$ cat config.mk
export PLATFORM = asap7
export DESIGN_NAME = multi_input_logic_reducer
export DESIGN_NICKNAME = d
export VERILOG_FILES = /design/src/rtl/multi_input_logic_reducer_pkg.sv /design/src/rtl/multi_input_logic_reducer_reduce_stage.sv /design/src/rtl/multi_input_logic_reducer.sv
export SDC_FILE = /design/constraint.sdc
export NUM_CORES = 1
export LEC_CHECK = 0
export ABC_AREA = 1
export BUFFER_PORTS_ARGS = -buffer_cell BUFx2_ASAP7_75t_R
export CORE_UTILIZATION = 29
export CORNER = TC
export DETAILED_ROUTE_END_ITERATION = 10
export SLEW_MARGIN = 20
export SYNTH_ARGS = -nofsm -noshare
export SYNTH_HDL_FRONTEND = slang
export SYNTH_SLANG_ARGS = --single-unit
$ cat constraint.sdc
# times in ps, capacitances in fF
create_clock -name clk -period 339 [get_ports clk]
set_input_delay 33.9 -clock clk [delete_from_list [all_inputs] [get_ports clk]]
set_output_delay 33.9 -clock clk [all_outputs]
set_load 1 [all_outputs]
$ cat src/rtl/multi_input_logic_reducer_pkg.sv
// Shared op-code encodings and identity helper for the logic reducer.
package logic_reducer_pkg;

    localparam logic [1:0] MODE_OR  = 2'd0;
    localparam logic [1:0] MODE_AND = 2'd1;
    localparam logic [1:0] MODE_XOR = 2'd2;
    localparam int         MODE_INV = 2;

    // Seed value for an empty reduction: all-1 for AND, all-0 for OR/XOR.
    function automatic logic op_identity(input logic [1:0] op);
        return (op == MODE_AND);
    endfunction

endpackage

$ cat src/rtl/multi_input_logic_reducer_reduce_stage.sv
// Purpose: two-operand bitwise OR/AND/XOR; code 3 falls through to OR.
// Latency: combinational.
// Backpressure: none, pure function of inputs.
module reduce_stage
    import logic_reducer_pkg::*;
#(
    parameter int WIDTH = 1
) (
    input  logic [1:0]       op,
    input  logic [WIDTH-1:0] a,
    input  logic [WIDTH-1:0] b,
    output logic [WIDTH-1:0] y
);

    always_comb begin
        y = a | b;
        case (op)
            MODE_AND: y = a & b;
            MODE_XOR: y = a ^ b;
            default:  y = a | b;
        endcase
    end

endmodule

$ cat src/rtl/multi_input_logic_reducer.sv
// Purpose: pipelined N-input bitwise reducer with partial result, sticky OR accumulator, saturating beat count.
// Latency: accept at edge T, output handshake possible at edge T+2; one beat per cycle.
// Backpressure: in_ready = stage 1 free or advancing; bubbles collapse, stalled outputs hold.
module multi_input_logic_reducer
    import logic_reducer_pkg::*;
#(
    parameter int N_IN  = 3,
    parameter int WIDTH = 1,
    parameter int CNT_W = 8
) (
    input  logic                  clk,
    input  logic                  rst,
    input  logic                  in_valid,
    output logic                  in_ready,
    input  logic [N_IN*WIDTH-1:0] in_data,
    input  logic [2:0]            mode,
    input  logic                  acc_en,
    input  logic                  acc_clr,
    output logic                  out_valid,
    input  logic                  out_ready,
    output logic [WIDTH-1:0]      out_partial,
    output logic [WIDTH-1:0]      out_result,
    output logic [WIDTH-1:0]      out_acc,
    output logic [CNT_W-1:0]      out_count
);

    logic             s1_valid;
    logic [WIDTH-1:0] s1_p;
    logic [WIDTH-1:0] s1_r;
    logic [2:0]       s1_mode;
    logic             s1_acc_en;
    logic             s2_valid;
    logic             s2_acc_en;
    logic             adv1;
    logic             adv2;
    logic             out_hs;
    logic [1:0]       in_op;
    logic [WIDTH-1:0] p_d;
    logic [WIDTH-1:0] comb_d;
    logic [WIDTH-1:0] acc_beat;
    logic [WIDTH-1:0] r_chain [2:N_IN];

    assign in_op    = mode[1:0];
    assign adv2     = ~s2_valid | out_ready;
    assign adv1     = ~s1_valid | adv2;
    assign in_ready = adv1;
    assign out_valid = s2_valid;
    assign out_hs   = s2_valid & out_ready;

    reduce_stage #(.WIDTH(WIDTH)) u_partial (
        .op (in_op),
        .a  (in_data[0 +: WIDTH]),
        .b  (in_data[WIDTH +: WIDTH]),
        .y  (p_d)
    );

    // Remaining operands fold left starting from the op identity, so N_IN==2 yields identity.
    assign r_chain[2] = {WIDTH{op_identity(in_op)}};

    for (genvar k = 2; k < N_IN; k++) begin : g_rest
        reduce_stage #(.WIDTH(WIDTH)) u_rest (
            .op (in_op),
            .a  (r_chain[k]),
            .b  (in_data[k*WIDTH +: WIDTH]),
            .y  (r_chain[k+1])
        );
    end

    reduce_stage #(.WIDTH(WIDTH)) u_final (
        .op (s1_mode[1:0]),
        .a  (s1_p),
        .b  (s1_r),
        .y  (comb_d)
    );

    always_ff @(posedge clk or posedge rst) begin
        if (rst) begin
            s1_valid  <= 1'b0;
            s1_p      <= '0;
            s1_r      <= '0;
            s1_mode   <= '0;
            s1_acc_en <= 1'b0;
        end else if (adv1) begin
            s1_valid <= in_valid;
            if (in_valid) begin
                s1_p      <= p_d;
                s1_r      <= r_chain[N_IN];
                s1_mode   <= mode;
                s1_acc_en <= acc_en;
            end
        end
    end

    // Inversion lives only at the output stage so p/r stay in the raw op domain.
    always_ff @(posedge clk or posedge rst) begin
        if (rst) begin
            s2_valid    <= 1'b0;
            s2_acc_en   <= 1'b0;
            out_partial <= '0;
            out_result  <= '0;
        end else if (adv2) begin
            s2_valid <= s1_valid;
            if (s1_valid) begin
                s2_acc_en   <= s1_acc_en;
                out_partial <= s1_p   ^ {WIDTH{s1_mode[MODE_INV]}};
                out_result  <= comb_d ^ {WIDTH{s1_mode[MODE_INV]}};
            end
        end
    end

    assign acc_beat = s2_acc_en ? out_result : '0;

    // A clear coinciding with a handshake wipes history first, then counts that beat.
    always_ff @(posedge clk or posedge rst) begin
        if (rst) begin
            out_acc   <= '0;
            out_count <= '0;
        end else if (acc_clr) begin
            out_acc   <= out_hs ? acc_beat : '0;
            out_count <= out_hs ? CNT_W'(1) : '0;
        end else if (out_hs) begin
            out_acc <= out_acc | acc_beat;
            if (out_count != '1)
                out_count <= out_count + CNT_W'(1);
        end
    end

endmodule

## After elaboration in Yosys (flattened, before gate mapping)

Index checks and enable logic that the tools add are counted.
W data, S select, Z words.

| cells by class | value |
|---|---|
| add/sub/neg operators | 1 |
| multiply operators | 0 |
| div/mod/pow operators | 0 |
| $lt $le $gt $ge | 0 |
| equal/unequal tests | 5 |
| shift-type cells | 0 |
| muxes and demuxes | 11 |
| bitwise operators | 17 |
| reductions and logical operators | 5 |

Operator list:

| operator | number |
|---|---|
| $mux W8 | 3 |
| $add A8 B1 Y8 const B | 1 |
| $ne A8 B8 Y1 const B | 1 |
| $or A1 B1 Y1 | 6 |
| $pmux W1 S2 | 3 |
| $reduce_and A2 Y1 | 3 |
| $mux W1 | 5 |
| $xor A1 B1 Y1 | 5 |
| $and A1 B1 Y1 | 4 |
| $eq A2 B1 Y1 const B | 2 |
| $eq A2 B2 Y1 const B | 2 |
| $reduce_bool A2 Y1 | 2 |
| $not A1 Y1 | 2 |

| storage, ports and cells | value |
|---|---|
| flip-flop bits (word level) | 20 |
| bits in latches | 0 |
| bits in writable memories | 0 |
| ROM bits | 0 |
| input port bits | 12 |
| output and inout port bits | 13 |
| word-level logic and storage cells | 50 |
| memories kept | 0 |

## Longest topological paths before layout

Gate-level depths: netlist of the first run.

| depth | value |
|---|---|
| word-level depth | 4 |
| mapped depth | 6 |

## Hierarchy

Synthesis of the first run repeated with hierarchy kept, for this count alone.

| second synthesis, totals | value |
|---|---|
| cell total of the unflattened synthesis | 154 |
| area, all modules | 19.800 µm² |

By module, submodules not included:

| module | instances | cells each | area each (µm²) |
|---|---|---|---|
| multi_input_logic_reducer | 1 | 121 | 16.694 |
| reduce_stage | 3 | 11 | 1.035 |

## Least setup slack after synthesis of the first run

No wires, ideal clock.

| timing path | value |
|---|---|
| kind | register to register |
| start point | register out_count[0] |
| end point | register out_count[6] |
| arrival | 207.2 ps |
| slack | 107.2 ps |
| cell stages (with the launch flop) | 7 |
| clock period less this slack | 231.8 ps |
| cell sequence | DFFASRHQNx1 > NOR2x2 > NAND2x2 > OAI21x1 > NOR2x2 > INVx1 > OAI21x1 |

| on the way | value |
|---|---|
| longest elaborated chain between the ends | 4 |
| elaborated cells on any way between the ends | 7 |
| those cells by class | 1 x add/sub; 1 x eq/ne; 3 x mux; 2 x reduce/logical |

Ends and longest elaborated chain:

| what | line | source |
|---|---|---|
| start, declared | multi_input_logic_reducer.sv:24 | `output logic [CNT_W-1:0] out_count` |
| start signal, assigned | multi_input_logic_reducer.sv:120 | `out_count <= out_hs ? CNT_W'(1) : '0;` |
| start signal, assigned | multi_input_logic_reducer.sv:124 | `out_count <= out_count + CNT_W'(1);` |
| $add A8 B1 Y8 | multi_input_logic_reducer.sv:124 |  |
| $mux W8 | multi_input_logic_reducer.sv:123 | `if (out_count != '1)` |
| $mux W8 | multi_input_logic_reducer.sv:121 | `end else if (out_hs) begin` |
| $mux W8 | multi_input_logic_reducer.sv:118 | `end else if (acc_clr) begin` |

Several ways; a longest one is shown, not always the timed one. The select of a mux whose other input is x is not followed.
A chain may end at the register's enable or synchronous reset.

## Final worst setup path of the first run

Same ends and word-level chain as after synthesis.

==> impl_metrics.py, run 1 <==
metrics = {
    "synthesis": {
        "synth_ff_type": "DFFASRHQNx1",
        "yosysMostFrequentCell": "INVx1",
        "syn-mean-instance-area_um2": 0.135,
        "async_reset_ff_share_pct": 100,
        "yosysTopAreaCellShare_pct": 43.8,
        "synthTopCellsByArea": "DFFASRHQNx1 (44%), NAND2x1 (8.6%), OAI21x1 (8.1%)",
        "netlist_area_um2": 17.3,
        "ys_warn_count": 1,
        "synthCells": 128,
        "yosys_register_bits": 20,
        "synth_cell_types": 20,
        "synth-seq-area-share_pct": 43.8,
        "synth_common_cells": "INVx1 (27), DFFASRHQNx1 (20), NAND2x1 (17)",
        "synth_top_area_cell": "DFFASRHQNx1",
    },
    "worst_setup_path": {
        "end_kind": "flip-flop",
        "cp_slowest_stage_delay_ps": 82,
        "crit_start": "out_count[0]",
        "worstReg2RegStart": "out_count[0]",
        "crit_type": "reg2reg",
        "slowest_stage": "DFFASRHQNx1",
        "worstPathRequired_ps": 370,
        "startpoint_type": "flip-flop",
        "crit_fanout": 6,
        "critPathTopFamily": "flip-flops",
        "arrival_ps": 276,
        "crit_chain": "NOR2x2 -> NAND2x2 -> OAI21x1 -> NOR2x2 -> INVx1 -> OAI21x1",
        "crit_buf_inv": 1,
    },
    "routing": {
        "final_antenna_net_count": 0,
        "vias": 1106,
        "routed_wl_um": 277,
        "drc": 0,
        "first_pass_iters": 3,
        "wire_per_inst_um": 1.19,
        "drt-initial-drc-count": 25,
        "via_per_inst": 4.77,
    },
    "die": {
        "fp-row-count": 28,
        "core-area_um2": 58.0,
        "pin_count": 25,
        "die_h_um": 9.72,
        "start_util_pct": 29.8,
        "die_area_um2": 94.5,
        "chipWidth_um": 9.72,
    },
    "timing": {
        "rsz0062_at_grt": "no",
        "drv_slew": 0,
        "fin_skew_ps": 4.40,
        "fmax_mhz": 4080,
        "hold_viol_final": 0,
        "timing.final.setup_violations": 0,
        "period_share_pct": 72.3,
        "hold-worst-slack_ps": 3.64,
        "worstMarginPinSlew_ps": 174,
        "relSlewSlack_pct": 45.6,
        "fin_setup_tns_ps": 0,
        "fin_crit_ps": 245,
    },
    "final_layout": {
        "fin_nets": 190,
        "n_antenna_cell": 0,
        "drive_above_1_share_pct": 26.7,
        "area_growth_pct": 26.5,
        "final-instance-count-excl-fill": 232,
        "fillers": 315,
    },
    "placed_design": {
        "port_buffers": 24,
        "dp.final_hpwl_um": 231,
        "gp_congestion": 0.537,
        "dp_cells": 227,
    },
    "pwr": {
        "powerDensity_nw_per_um2": 6660,
        "p_leak_uw": 0.0136,
        "ir_drop_uv": 1370,
        "p_total_uw": 146,
    },
    "clock_tree": {
        "cts_setup_buffers": 0,
        "cts_max_path_buffers": 2,
        "clk_pin_slew_worst_paths_ps": 34,
        "cts_tree": "built",
        "clock_sinks": 20,
        "cts_buffers": 3,
        "clk_latency_ps": 46,
        "htreeDepth": 1,
        "cts_resized": 0,
        "ctsHoldBuffers": 1,
        "cts_root_buf": "BUFx2",
    },
    "grt": {
        "grt_pass1_vias": 1124,
        "grt_max_degree": 21,
        "overflow": 0,
        "grt_pass1_wl_um": 481,
        "grt_use_total_pct": 3.93,
    },
    "status": {
        "outcome": "completed",
    },
    "min_path": {
        "worstHoldPathType": "in2reg",
        "min_from": "in_data[2]",
    },
    "run": {
        "cap_violations": 0,
    },
}
## flip-flops by register name, summed over array words and instances (netlist names)
register and cells:
out_count 8, s1_mode 3, out_acc 1, out_partial 1, out_result 1, out_valid 1
s1_acc_en 1, s1_p 1, s1_r 1, s1_valid 1, s2_acc_en 1
## where the power goes
group / internal (uW) / total [uW] / switching, uW
logic: 20.9 / 46.7 / 25.9
registers: 61.8 / 69.2 / 7.40
clock network: 9.28 / 29.7 / 20.4
total: 91.9 / 146 / 53.7
## stage by stage
| stage | cell area (um2) | setup slack [ps] | utilization [%] |
|---|---|---|---|
| 3_3_place_gp | 21.5 | 94.6 | 37.1 |
| 4_1_cts | 21.8 | 94.6 | 37.6 |
| 2_1_floorplan | 18.1 | 107 | - |
| 3_5_place_dp | 21.5 | 93.6 | 37.1 |
| 6_report | 21.9 | 93.8 | 37.7 |
| 5_1_grt | 21.9 | 80.2 | 37.7 |
## final timing paths
path	depth (start not counted)	endpoint	slack, ps
min in group asynchronous	2	s1_acc_en	27
setup reg to reg	6	out_count[6]	94
hold reg to reg	1	out_count[2]	60
setup / recovery	6	out_count[6]	94
max in group asynchronous	2	out_count[4]	282
hold / removal	2	s1_r	4
## cells in the final DEF (no fill, tap or decap)
cell	count
OAI21x1	12
NAND2x2	3
NOR3x1	1
NOR2x2	2
NAND3x1	3
OR2x2	1
NAND2x1	17
DFFASRHQNx1	20
BUFx2	29
NOR2x1	13
XOR2x2	5
OR4x1	1
TIEHIx1	20
AND2x2	2
OA21x2	4
AOI21x1	2
OA211x2	1
AO21x1	10
AND3x1	2
INVx1	27
AO32x1	1
## final cells by class
cell class,instances,area (um2),area share (%)
Clock buffer,3,0.219,1.00
Inverter,27,1.18,5.40
Multi-Input combinational cell,80,8.49,38.8
Sequential cell,20,7.58,34.7
Tap cell,56,1.63,7.47
Tie cell,20,0.875,4.00
Timing Repair Buffer,26,1.90,8.67
## metal layers
metal | wire length, um | vias up | track usage (%)
M4 | 8 | 18 | 0.844
M5 | 16 | 0 | 2.59
M7 | 0 | - | 0
M6 | 0 | 0 | 0
M1 | - | 473 | -
M2 | 111 | 582 | 7.83
M3 | 140 | 33 | 7.93
## cell families after synthesis
| family | Yosys count | share of synthesized area (%) |
|---|---|---|
| DFF | 20 | 43.8 |
| AOI/OAI and AO/OA | 30 | 18.2 |
| and+or+nand+nor | 45 | 26.2 |
| other | 1 | 0.253 |
| buffers and inverters | 27 | 6.83 |
| xor gates and xnor gates | 5 | 4.64 |
Note: power is estimated with default switching activity, not from simulation.
==> run 2, diff against run 1 <==
==> constraint.sdc (replaced) <==
# times in ps, capacitances in fF
create_clock -name clk -period 243 [get_ports clk]
set_input_delay 24.3 -clock clk [delete_from_list [all_inputs] [get_ports clk]]
set_output_delay 24.3 -clock clk [all_outputs]
set_load 1 [all_outputs]
==> run 2 against run 1 <==
Die area did not move. Register-to-register slack got worse by 73 ps. Clock skew fell by 0.70 ps. Global-route usage rose by 0.052 points. Worst hold slack improved by 0.82 ps. Routed wire length rose by 2.9%. Critical path type is now reg2out. Largest cell class unchanged.
==> impl_metrics.py, run 2 (synthesized netlist as in run 1, its figures left out) <==
metrics = {
    "status": {
        "outcome": "completed",
    },
    "final_layout": {
        "largest_register_ffs": 8,
        "final-instance-count-excl-fill": 239,
        "regArea_um2": 7.58,
        "fillers": 333,
        "top_register": "out_count",
        "fin_nets": 197,
        "drive_above_1_share_pct": 29.5,
        "area_growth_pct": 29.8,
        "n_antenna_cell": 0,
        "final_common_cell": "BUFx2",
        "largestRegisters": "out_count x8, s1_mode x3",
        "multi_input_comb_area_um2": 8.49,
        "layout_common_cells": "BUFx2 (31), INVx1 (27), DFFASRHQNx1 (20), TIEHIx1 (20), NAND2x1 (17)",
    },
    "routing": {
        "drt-initial-drc-count": 18,
        "routed_wl_um": 285,
        "via_per_inst": 4.97,
        "drc": 0,
        "wire_per_inst_um": 1.19,
        "vias": 1188,
        "first_pass_iters": 3,
        "final_antenna_net_count": 0,
    },
    "clock_tree": {
        "clk_pin_slew_worst_paths_ps": 33,
        "cts_root_buf": "BUFx2",
        "clock_sinks": 20,
        "clk_latency_ps": 45,
        "cts_setup_buffers": 0,
        "cts_buffers": 3,
        "htreeDepth": 1,
        "cts_tree": "built",
        "cts_max_path_buffers": 2,
    },
    "worst_setup_path": {
        "crit_type": "reg2out",
        "cp_slowest_stage_delay_ps": 72,
        "crit_fanout": 5,
        "crit_chain": "NOR2x1 -> NAND2x2 -> BUFx2",
        "startpoint_type": "flip-flop",
        "end_kind": "output port",
        "slowest_stage": "DFFASRHQNx1",
        "worstPathRequired_ps": 219,
        "arrival_ps": 207,
    },
    "min_path": {
        "worstHoldPathType": "in2reg",
    },
    "placed_design": {
        "gp_congestion": 0.513,
        "dp_cells": 232,
        "dp.final_hpwl_um": 240,
        "port_buffers": 24,
    },
    "timing": {
        "relSlewSlack_pct": 46.3,
        "fin_setup_tns_ps": 0,
        "hold_viol_final": 0,
        "drv_slew": 0,
        "fmax_mhz": 4320,
        "rsz0062_at_grt": "no",
        "timing.final.setup_violations": 0,
        "fin_skew_ps": 3.70,
        "fin_crit_ps": 232,
        "period_share_pct": 95.3,
        "worstMarginPinSlew_ps": 172,
    },
    "run": {
        "cap_violations": 0,
    },
    "die": {
        "core-area_um2": 58.0,
        "die_area_um2": 94.5,
        "chipWidth_um": 9.72,
        "start_util_pct": 29.8,
        "fp-row-count": 28,
        "die_h_um": 9.72,
        "pin_count": 25,
    },
    "pwr": {
        "powerDensity_nw_per_um2": 9220,
        "p_leak_uw": 0.0145,
        "ir_drop_uv": 2010,
    },
    "grt": {
        "grt_pass1_vias": 1221,
        "grt_use_total_pct": 3.98,
        "grt_pass1_wl_um": 497,
        "overflow": 0,
        "grt_max_degree": 21,
    },
}
==> run 2: routing by layer <==
metal  part of all wire [%]  GRT usage, %  wire [um]
M3                       51          8.48        145
M6                        0             0          0
M7                        0             0          0
M4                      2.5         0.506          7
M5                      6.0          2.24         17
M2                       40          8.05        115
==> run 2: area by class of cell <==
type	instances	share of cell area [%]
tap	56	7.27
multi-input combinational	80	37.8
sequential	20	33.8
tie	20	3.90
clock buffer	3	0.974
inverter	27	5.26
timing repair buffer	33	11.0
==> run 2: critical path: cells and delay by family, from the launching register on <==
| family | cells | cell delay [ps] |
|---|---|---|
| buffers and inverters | 1 | 25 |
| DFF | 1 | 72 |
| and+or+nand+nor | 2 | 63 |
==> run 2: through the flow <==
step / instance area, um2 / total power (uW) / hold WS (ps) / setup slack (ps) / utilization, %
6_report: 22.5 / 207 / 4.47 / 11.3 / 38.7
5_1_grt: 22.5 / 216 / 4.14 / 2.62 / 38.7
4_1_cts: 22.5 / 209 / 3.94 / 9.51 / 38.7
3_5_place_dp: 21.9 / 168 / 47.0 / 22.4 / 37.9
3_3_place_gp: 21.9 / 168 / 47.0 / 25.0 / 37.9
2_1_floorplan: 18.1 / 149 / 21.2 / 11.2 / -
==> run 2: what timing repair did <==
item | in CTS | in global routing
gates resized for setup | 0 | 0
endpoints found under the setup margin | 0 | 0
hold endpoints to repair | 4 | 0
hold buffers | 4 | 0
==> run 2: final timing paths <==
kind / from / endpoint / slack, ps / depth (start not counted)
max: out_valid / in_ready / 11 / 3
min: out_ready / out_valid / 4 / 3
max reg2reg: out_count[2] / out_count[7] / 20 / 6
min reg2reg: out_count[2] / out_count[2] / 60 / 1
max in group asynchronous: rst / s1_acc_en / 196 / 2
min in group asynchronous: rst / out_count[4] / 12 / 2
==> run 2: power by group <==
part           switching [uW]  internal, uW  total [uW]
clock network            28.2          13.0        41.1
logic                    38.9          32.3        71.2
registers                8.42          86.2        94.6
total                    75.6           131         207
==> run 3, diff against run 2 <==
--- a/config.mk
+++ b/config.mk
@@ -7,9 +7,10 @@
 export LEC_CHECK = 0
 export ABC_AREA = 1
 export BUFFER_PORTS_ARGS = -buffer_cell BUFx2_ASAP7_75t_R
-export CORE_UTILIZATION = 29
+export CORE_UTILIZATION = 45
 export CORNER = TC
 export DETAILED_ROUTE_END_ITERATION = 10
+export PLACE_DENSITY = 0.68
 export SLEW_MARGIN = 20
 export SYNTH_ARGS = -nofsm -noshare
 export SYNTH_HDL_FRONTEND = slang
==> run 3 against run 2 <==
Power is 2.4% higher. Sequential power is 1% higher. Clock power up 11%. Global-route usage grew 1.8 points. Worst hold slack better by 0.25 ps. Flip-flop and latch count stayed put. Final cell count is 3.8% lower. Count of clock-buffer cells in the layout did not move. Core utilization rose by 22 points. Combinational power shrank 0.6%. Critical path depth stayed put. Largest power group unchanged.
==> impl_metrics.py, run 3 (synthesized netlist as in run 1, its figures left out) <==
metrics = {
    "timing": {
        "fin_skew_ps": 4.80,
        "timing.final.setup_violations": 0,
        "fin_setup_tns_ps": 0,
        "period_share_pct": 96.2,
        "drv_slew": 0,
        "rsz0062_at_grt": "no",
        "fin_crit_ps": 234,
        "relSlewSlack_pct": 47.5,
        "fmax_mhz": 4280,
        "hold_viol_final": 0,
        "worstMarginPinSlew_ps": 168,
    },
    "grt": {
        "grt_pass1_vias": 1206,
        "use_m4_pct": 2.27,
        "grt_max_degree": 21,
        "busiest_layer": "M2",
        "grt_pass1_wl_um": 506,
        "grt_use_total_pct": 5.80,
        "overflow": 0,
        "use_m2_pct": 14.0,
        "grt_util_m3_pct": 10.3,
    },
    "placed_design": {
        "port_buffers": 24,
        "dp_cells": 219,
        "gp_congestion": 0.485,
        "dp.final_hpwl_um": 231,
        "placedInstanceArea_um2": 21.5,
    },
    "die": {
        "die_area_um2": 67.2,
        "die_h_um": 8.20,
        "start_util_pct": 47.3,
        "core-area_um2": 36.6,
        "chipWidth_um": 8.20,
        "pin_count": 25,
        "fp-row-count": 22,
    },
    "pwr": {
        "p_leak_uw": 0.0147,
        "p_total_uw": 212,
        "p_int_uw": 133,
        "seqPwrFrac_pct": 45.1,
        "ir_drop_uv": 3110,
        "powerDensity_nw_per_um2": 9490,
        "p_sw_share_pct": 37.3,
        "p_clk_share_pct": 21.6,
        "power_frac_comb_pct": 33.4,
        "switching_power_uw": 79.1,
    },
    "routing": {
        "drt-initial-drc-count": 5,
        "wire_per_inst_um": 1.27,
        "first_pass_iters": 2,
        "routed_wl_um": 292,
        "vias": 1211,
        "drc": 0,
        "final_antenna_net_count": 0,
        "via_per_inst": 5.27,
    },
    "worst_setup_path": {
        "worstPathRequired_ps": 219,
        "crit_type": "reg2out",
        "crit_fanout": 5,
        "arrival_ps": 209,
        "r2r-end": "out_count[7]",
        "reg2regPathDepth": 6,
        "startpoint_type": "flip-flop",
        "r2r_slack_ps": 11,
        "end_kind": "output port",
        "worstReg2RegStart": "out_count[0]",
    },
    "clock_tree": {
        "cts_root_buf": "BUFx2",
        "clk_pin_slew_worst_paths_ps": 37,
        "cts_buffers": 3,
        "cts_resized": 0,
        "clock_sinks": 20,
        "clk_latency_ps": 47,
        "cts_tree": "built",
        "htreeDepth": 1,
        "cts_max_path_buffers": 2,
    },
    "final_layout": {
        "layout_common_cells": "BUFx2 (33), INVx1 (27), DFFASRHQNx1 (20), TIEHIx1 (20), NAND2x1 (17)",
        "finish.utilization_pct": 61.0,
        "drive_above_1_share_pct": 30.6,
        "fin_area_um2": 22.3,
        "final_common_cell": "BUFx2",
        "top_register": "out_count",
        "fillers": 202,
        "largestRegisters": "out_count x8, s1_mode x3",
        "area_growth_pct": 29.1,
        "largest_register_ffs": 8,
        "fin_nets": 199,
        "final-instance-count-excl-fill": 230,
        "multi_input_comb_area_um2": 8.49,
        "regArea_um2": 7.58,
        "n_antenna_cell": 0,
    },
    "min_path": {
        "worstHoldPathType": "in2reg",
        "min_from": "acc_clr",
        "hold_end": "out_count[7]",
        "hold_depth": 3,
    },
    "status": {
        "outcome": "completed",
    },
    "run": {
        "cap_violations": 0,
    },
}
run 3: cell count changes in the layout (fill, tap and decap cells not counted):
cell and delta:
INVx3 +1, BUFx2 +2
run 3: metal layers:
layer | wire, um | part of all wire [%] | vias up
M7 | 0 | 0 | -
M6 | 0 | 0 | 0
M5 | 12 | 4.1 | 0
M4 | 23 | 7.9 | 16
M3 | 130 | 45 | 59
M2 | 125 | 43 | 644
M1 | - | - | 492
run 3: through the flow:
stage / hold WS (ps) / setup WS, ps
finish: 4.72 / 9.23
CTS: 0.360 / 4.48
detailed placement: 46.2 / 20.0
global route: 3.09 / 0.434
global placement: 45.7 / 24.8
floorplan: 21.2 / 11.2
run 3: worst max path at each step:
stage	depth (start not counted)	startpoint	slack, ps	endpoint
detailed placement	6	out_count[0]	20	out_count[7]
global placement	6	out_count[0]	25	out_count[7]
CTS	3	out_valid	4	in_ready
finish	3	out_valid	9	in_ready
global route	3	out_valid	0.4	in_ready
floorplan	6	out_count[0]	11	out_count[6]
run 3: power groups by stage:
stage	sequential, uW	combinational [uW]	clock (uW)
2_1_floorplan	98.1	50.6	0
3_3_place_gp	98.1	68.0	0
3_5_place_dp	98.2	68.9	0
4_1_cts	95.7	70.4	47.0
5_1_grt	96.3	75.1	50.2
6_report	95.5	70.8	45.7
run 3: worst max-delay path: stages, from the launching register on:
cell	delay, ps
DFFASRHQNx1	72
NOR2x1	33
NAND2x2	29
BUFx2	26
run 3: final cells by class:
| cell class | count | share of cell area, % |
|---|---|---|
| tap | 44 | 5.75 |
| clock inverter | 1 | 0.327 |
| tie | 20 | 3.92 |
| sequential | 20 | 34.0 |
| multi-input combinational | 80 | 38.0 |
| inverter | 27 | 5.29 |
| timing repair buffer | 35 | 11.8 |
| clock buffer | 3 | 0.980 |
run 3: what timing repair did:
action / in CTS / in global routing
hold buffers: 5 / 1
setup buffers: 0 / 1
endpoints found under the setup margin: 0 / 1
endpoints found under the hold margin: 5 / 1
